[src/rtl/search_and_add_pkg.sv]
// Shared types for the search_and_add job scheduler.
package search_and_add_pkg;

    typedef enum logic [1:0] {IDLE, ISSUE, WAIT_START, WAIT_DONE} sched_state_t;

    typedef struct packed {
        logic [31:0] words;
        logic [63:0] offset;
    } job_t;

    localparam int unsigned BURST_BYTES = 256;

endpackage

[src/rtl/search_and_add_sched_rr_pick.sv]
// First-set search over a request vector starting at a rotating pointer.
module rr_pick #(
    parameter int N_REQ = 4
) (
    input  logic [N_REQ-1:0]         req,
    input  logic [$clog2(N_REQ)-1:0] ptr,
    output logic [$clog2(N_REQ)-1:0] gnt_id,
    output logic                     gnt_valid
);
    localparam int IW = $clog2(N_REQ);

    logic [IW-1:0] idx;

    // Walk from the farthest candidate back to ptr so the nearest one wins.
    always_comb begin
        gnt_id    = '0;
        gnt_valid = 1'b0;
        idx       = '0;
        for (int k = N_REQ - 1; k >= 0; k--) begin
            idx = IW'((int'(ptr) + k) % N_REQ);
            if (req[idx]) begin
                gnt_id    = idx;
                gnt_valid = 1'b1;
            end
        end
    end

endmodule

[src/rtl/search_and_add_sched.sv]
// Round-robin scheduler slicing requester jobs onto one search_and_add_ctrl engine.
module search_and_add_sched
    import search_and_add_pkg::*;
#(
    parameter int N_REQ       = 4,
    parameter int SLICE_WORDS = 256,
    parameter int WORD_BYTES  = 16
) (
    input  logic                     clk,
    input  logic                     reset,
    input  logic [N_REQ-1:0]         req_valid,
    output logic [N_REQ-1:0]         req_ready,
    input  logic [N_REQ*32-1:0]      req_num_of_words,
    input  logic [N_REQ*64-1:0]      req_memory_offset,
    output logic [N_REQ-1:0]         req_done,
    input  logic                     axonerve_ready,
    output logic                     sa_kick,
    input  logic                     sa_busy,
    output logic [31:0]              sa_num_of_words,
    output logic [63:0]              sa_memory_offset,
    output logic                     busy,
    output logic [$clog2(N_REQ)-1:0] grant_id
);
    localparam int IW = $clog2(N_REQ);

    sched_state_t     state;
    job_t             slot_q [N_REQ];
    job_t             cur;
    logic [N_REQ-1:0] occupied;
    logic [N_REQ-1:0] pending;
    logic [IW-1:0]    rr_ptr, pick_id, next_ptr;
    logic             pick_vld;
    logic [31:0]      slice_w, left_w;
    logic [63:0]      next_off;
    logic             slice_end, zero_job;

    rr_pick #(.N_REQ(N_REQ)) u_pick (
        .req       (pending),
        .ptr       (rr_ptr),
        .gnt_id    (pick_id),
        .gnt_valid (pick_vld)
    );

    assign cur       = slot_q[grant_id];
    assign slice_w   = (cur.words > 32'(SLICE_WORDS)) ? 32'(SLICE_WORDS) : cur.words;
    assign left_w    = cur.words - sa_num_of_words;
    assign next_off  = cur.offset + 64'(sa_num_of_words) * 64'(WORD_BYTES);
    assign next_ptr  = (grant_id == IW'(N_REQ - 1)) ? '0 : grant_id + 1'b1;
    assign slice_end = (state == WAIT_DONE) && !sa_busy;
    assign zero_job  = (state == ISSUE) && (cur.words == '0);
    assign req_ready = ~occupied;
    assign busy      = (|occupied) || (state != IDLE);

    // pending drops as soon as the job is finished so IDLE cannot re-pick it;
    // occupied (and so req_ready) follows one cycle later, on the done pulse.
    always_ff @(posedge clk or negedge reset) begin
        if (!reset) begin
            occupied <= '0;
            pending  <= '0;
            for (int i = 0; i < N_REQ; i++) slot_q[i] <= '0;
        end else begin
            for (int i = 0; i < N_REQ; i++) begin
                if (req_valid[i] && !occupied[i]) begin
                    occupied[i]      <= 1'b1;
                    pending[i]       <= 1'b1;
                    slot_q[i].words  <= req_num_of_words[32*i +: 32];
                    slot_q[i].offset <= req_memory_offset[64*i +: 64];
                end else if (req_done[i]) begin
                    occupied[i] <= 1'b0;
                end
            end
            if (slice_end) begin
                slot_q[grant_id].words  <= left_w;
                slot_q[grant_id].offset <= next_off;
                if (left_w == '0) pending[grant_id] <= 1'b0;
            end
            if (zero_job) pending[grant_id] <= 1'b0;
        end
    end

    always_ff @(posedge clk or negedge reset) begin
        if (!reset) begin
            state            <= IDLE;
            grant_id         <= '0;
            rr_ptr           <= '0;
            sa_kick          <= 1'b0;
            sa_num_of_words  <= '0;
            sa_memory_offset <= '0;
            req_done         <= '0;
        end else begin
            sa_kick  <= 1'b0;
            req_done <= '0;
            case (state)
                IDLE: begin
                    if (axonerve_ready && pick_vld) begin
                        grant_id <= pick_id;
                        state    <= ISSUE;
                    end
                end
                ISSUE: begin
                    if (zero_job) begin
                        req_done[grant_id] <= 1'b1;
                        rr_ptr             <= next_ptr;
                        state              <= IDLE;
                    end else begin
                        sa_kick          <= 1'b1;
                        sa_num_of_words  <= slice_w;
                        sa_memory_offset <= cur.offset;
                        state            <= WAIT_START;
                    end
                end
                WAIT_START: begin
                    if (sa_busy) state <= WAIT_DONE;
                end
                WAIT_DONE: begin
                    if (!sa_busy) begin
                        if (left_w == '0) req_done[grant_id] <= 1'b1;
                        rr_ptr <= next_ptr;
                        state  <= IDLE;
                    end
                end
                default: state <= IDLE;
            endcase
        end
    end

endmodule

[config.mk]
export PLATFORM = ihp-sg13g2
export DESIGN_NAME = search_and_add_sched
export DESIGN_NICKNAME = d
export VERILOG_FILES = /design/src/rtl/search_and_add_pkg.sv /design/src/rtl/search_and_add_sched_rr_pick.sv /design/src/rtl/search_and_add_sched.sv
export SDC_FILE = /design/constraint.sdc
export NUM_CORES = 1
export LEC_CHECK = 0
export BUFFER_PORTS_ARGS = -buffer_cell sg13g2_buf_4
export CAP_MARGIN = 20
export CORE_ASPECT_RATIO = 2
export CORE_UTILIZATION = 40
export DETAILED_ROUTE_END_ITERATION = 8
export PLACE_DENSITY = 0.72
export RECOVER_POWER = 100
export SLEW_MARGIN = 10
export SYNTH_ARGS = -nofsm -noshare
export SYNTH_HDL_FRONTEND = slang
export SYNTH_SLANG_ARGS = --single-unit
[constraint.sdc]
create_clock -name clk -period 2.4 [get_ports clk]
set_input_delay 0.48 -clock clk [delete_from_list [all_inputs] [get_ports clk]]
set_output_delay 0.48 -clock clk [all_outputs]
set_load 0.03 [all_outputs]
==> summary.json <==
{
  "power.net_switching_mw": 11.7,
  "holdCritPathClass": "register to register",
  "cp_slowest_stage_delay_ns": 0.24,
  "final_core_util_pct": 51.8,
  "cts_inserted_buffers": 77,
  "finalCritPeriodShare_pct": 109,
  "syn-instance-count": 2655,
  "synth_area_leaders": "dfrbpq_1 (47%), mux2_1 (16%), o21ai_1 (7.9%), mux4_1 (7.4%), nand2_1 (6.6%)",
  "fin_tns_setup_ns": -4.14,
  "cts_hold_buf": 0,
  "fanout_violations": 1,
  "initial_core_util_pct": 40.3,
  "p_total_mw": 39.8,
  "timing.final.ws_setup_ns": -0.218,
  "top_level_ports": 500,
  "comb_power_share_pct": 38.2,
  "drt_iter0_markers": 1674,
  "finalMaxSlewViolations": 0,
  "dp_cells": 3470,
  "clock_tree_from_tritoncts": "done",
  "ctsRootBufferMaster": "buf_16",
  "critPathLaunchType": "register",
  "run_status": "complete, but fails checks",
  "worstPathRequired_ns": 2.60,
  "cts.clk_slew.worst_paths_ns": 0.03,
  "yosys_register_bits": 476,
  "first_global_vias": 23600,
  "post_drt_via_cell_ratio": 6.56,
  "die_y_um": 533,
  "unrepaired_setup_endpoints_after_global_routing": "true",
  "num-nets-final": 4029,
  "fill_cells": 6682,
  "avgSynthCellArea_um2": 18.7,
  "clock-skew-final_ns": 0.0147,
  "detailedPlacementHpwl_um": 113000,
  "drtPass1Iterations": 5,
  "post_route_cells_drive_above_1_share_pct": 19.9,
  "critPathArrivalTime_ns": 2.81,
  "post-synth-top-area-fraction_pct": 47.0,
  "pin_count_of_the_biggest_net_entering_global_routing": 17,
  "max-clock-path-buffers": 3,
  "violations": "max-fanout violations, negative setup slack",
  "finalHoldViolCount": 0,
  "timing.final.crit_period_ns": 2.62,
  "critical_path.startpoint": "grant_id[1]$_DFFE_PN0P_",
  "critical_path.endpoint": "sa_num_of_words[3]$_DFFE_PN0P_",
  "power-per-cell-area_nw_per_um2": 624,
  "ys_seq_area_share_pct": 47.0,
  "worst_r2r_endpoint": "sa_num_of_words[3]$_DFFE_PN0P_",
  "area_growth_syn_to_layout_pct": 28.6,
  "p_leak_nw": 4220,
  "global_route_wire_length_before_repair_um": 196000,
  "final-setup-viol-count": 82,
  "standard_cell_with_the_maximum_stage_delay_on_the_critical_path": "mux4_1",
  "wl_per_cell_um": 38.4,
  "drc": 0,
  "num_rows": 131,
  "most_instantiated_flip_flop_cell_in_the_synthesis_netlist": "dfrbpq_1",
  "core_area_um2": 123000,
  "part_of_the_total_power_dissipated_in_the_clock_network_pct": 18.8,
  "peakVddDrop_mv": 15.2,
  "r2r_setup_slk_ns": -0.22,
  "clock_sink_count": 476,
  "layout.cells.non_filler": 3640,
  "routed-wl-metal4_um": 6420,
  "share_seq_of_total_power_pct": 43.0,
  "max_clock_freq_mhz": 382,
  "placement.io_buffers": 476,
  "synth_cell_types": 37,
  "num_tap_cells": 0,
  "synth_warnings": 1,
  "gr-total-overflow": 0,
  "drt-metal2-wl_um": 72000,
  "yosys.area.top_type": "dfrbpq_1",
  "p_int_mw": 28.1,
  "initial_antenna_violation_count": 0,
  "criticalPathCategory": "register to register",
  "timing.critical_path.to_type": "register",
  "synthTopCellsByCount": "dfrbpq_1 (476), nand2_1 (452), o21ai_1 (430), mux2_1 (424), buf_1 (223)",
  "die-area_um2": 151000,
  "slew-limit-headroom_pct": 79.4,
  "die_w_um": 284,
  "route.metal3.wl_um": 61500,
  "switching_part_of_the_total_power_pct": 29.4,
  "rr_startpoint": "grant_id[1]$_DFFE_PN0P_",
  "ant_nets": 0,
  "globalplace.congestion": 0.571,
  "cts_htree_levels": 4,
  "post_synth_instance_area_um2": 49600,
  "drv.max_cap_violation_count": 0,
  "vias": 23900,
  "insertedDiodeCount": 0,
  "worst_pin_slew_ns": 0.515,
  "groute.usage.overall_pct": 11.7,
  "worst_path_most_repeated_cell": "buf_1",
  "critical_path.max_fanout": 7,
  "worst_skew_pair.late_latency_ns": 0.33,
  "rr_worst_depth": 28,
  "detail_route.wirelength_um": 140000,
  "most_repeated_cell_in_the_gate_level_netlist_after_synthesis": "dfrbpq_1"
}
metal layers:
metal / vias to the layer above / global-route usage [%] / share of wire, %
Metal1: 11700 / - / -
Metal4: 6 / 0.362 / 4.6
Metal5: - / 0 / 0.010
Metal2: 11400 / 29.2 / 51
Metal3: 836 / 18.1 / 44
critical path, delay by kind of cell, from the launching register on:
| family | cells | cell delay [ns] |
|---|---|---|
| multiplexers | 1 | 0.24 |
| buffers and inverters | 25 | 1.93 |
| AND/OR/NAND/NOR | 1 | 0.07 |
| AO/OA/AOI/OAI | 1 | 0.04 |
| flip-flops | 1 | 0.20 |
logic make-up (layout without fill, tap and decap cells):
kind of cell    count (synthesis)  in the layout  synth area share, %
compound gates                496            496                 9.20
xor+xnor                       92             92                 2.69
buf+inv                       323           1286                 5.72
mux                           520            520                 22.9
flops                         476            476                 47.0
simple gates                  747            747                 12.5
other cells                     1             23               0.0146
worst min-delay path by stage:
stage / startpoint / depth (start not counted) / to
detailed placement: sa_memory_offset[27]$_DFFE_PN0P_ / 2 / sa_memory_offset[27]$_DFFE_PN0P_
global placement: sa_memory_offset[27]$_DFFE_PN0P_ / 2 / sa_memory_offset[27]$_DFFE_PN0P_
CTS: req_memory_offset[97] / 4 / slot_q[225]$_DFFE_PN0P_
finish: sa_memory_offset[25]$_DFFE_PN0P_ / 2 / sa_memory_offset[25]$_DFFE_PN0P_
floorplan: rr_ptr[0]$_DFFE_PN0P_ / 2 / rr_ptr[0]$_DFFE_PN0P_
global route: req_valid[3] / 3 / occupied[3]$_DFFE_PN0P_
cell type report:
| type | count | area [um2] | share of cell area (%) |
|---|---|---|---|
| tie cells | 23 | 167 | 0.262 |
| multi-input cells | 1855 | 23600 | 37.0 |
| clock inverters | 1 | 10.9 | 0.0171 |
| clock buffers | 81 | 3670 | 5.76 |
| repair buffers | 1168 | 12800 | 20.0 |
| inverters | 36 | 205 | 0.321 |
| flip-flops and latches | 476 | 23300 | 36.6 |
registers in the layout (all words and copies together) (netlist names):
register / count
grant_id: 2
occupied: 4
pending: 4
req_done: 4
rr_ptr: 2
sa_kick: 1
sa_memory_offset: 64
sa_num_of_words: 9
slot_q: 384
state: 2
through the flow:
| stage | hold slack, ns | cell area (um2) | worst slack (ns) |
|---|---|---|---|
| floorplan | 0.297 | 49800 | 0.00169 |
| global placement | 0.273 | 59400 | -0.281 |
| detailed placement | 0.278 | 59400 | -0.314 |
| CTS | 0.281 | 63300 | -0.171 |
| global route | 0.269 | 63800 | -0.366 |
| finish | 0.277 | 63800 | -0.218 |
placed cells by master (no fill, tap or decap), types with 4 or more instances in the layout:
cell type,count
or3_1,8
nor4_2,15
nor3_2,7
and2_2,4
a21oi_1,49
nor2_1,57
buf_1,586
nand4_1,11
xnor2_1,64
buf_8,34
and3_1,7
xor2_1,28
tielo,23
nand2_2,11
nor2b_1,30
nor3_1,11
nor2_2,9
nor4_1,9
or4_1,6
buf_16,92
a221oi_1,8
buf_2,104
nand3b_1,4
nand3_1,40
or2_1,18
nand2_1,441
buf_4,433
o21ai_1,430
and2_1,24
and4_1,8
mux2_1,424
a21o_1,6
mux4_1,96
inv_1,33
nand2b_1,20
dfrbpq_1,474
what timing repair did:
item,CTS,global route
setup buffers,21,69
setup endpoints to repair,127,354
resized for setup,22,70
pin swaps,25,40
power by group through the flow:
stage	Sequential (mW)	Combinational, mW	Clock (mW)
after detailed placement	17.2	14.4	0
after global routing	17.3	16.4	7.77
final	17.1	15.2	7.47
after floorplan	16.9	9.56	0
after CTS	17.1	14.7	7.47
after global placement	17.2	14.2	0
(Power assumes the default switching activity.)
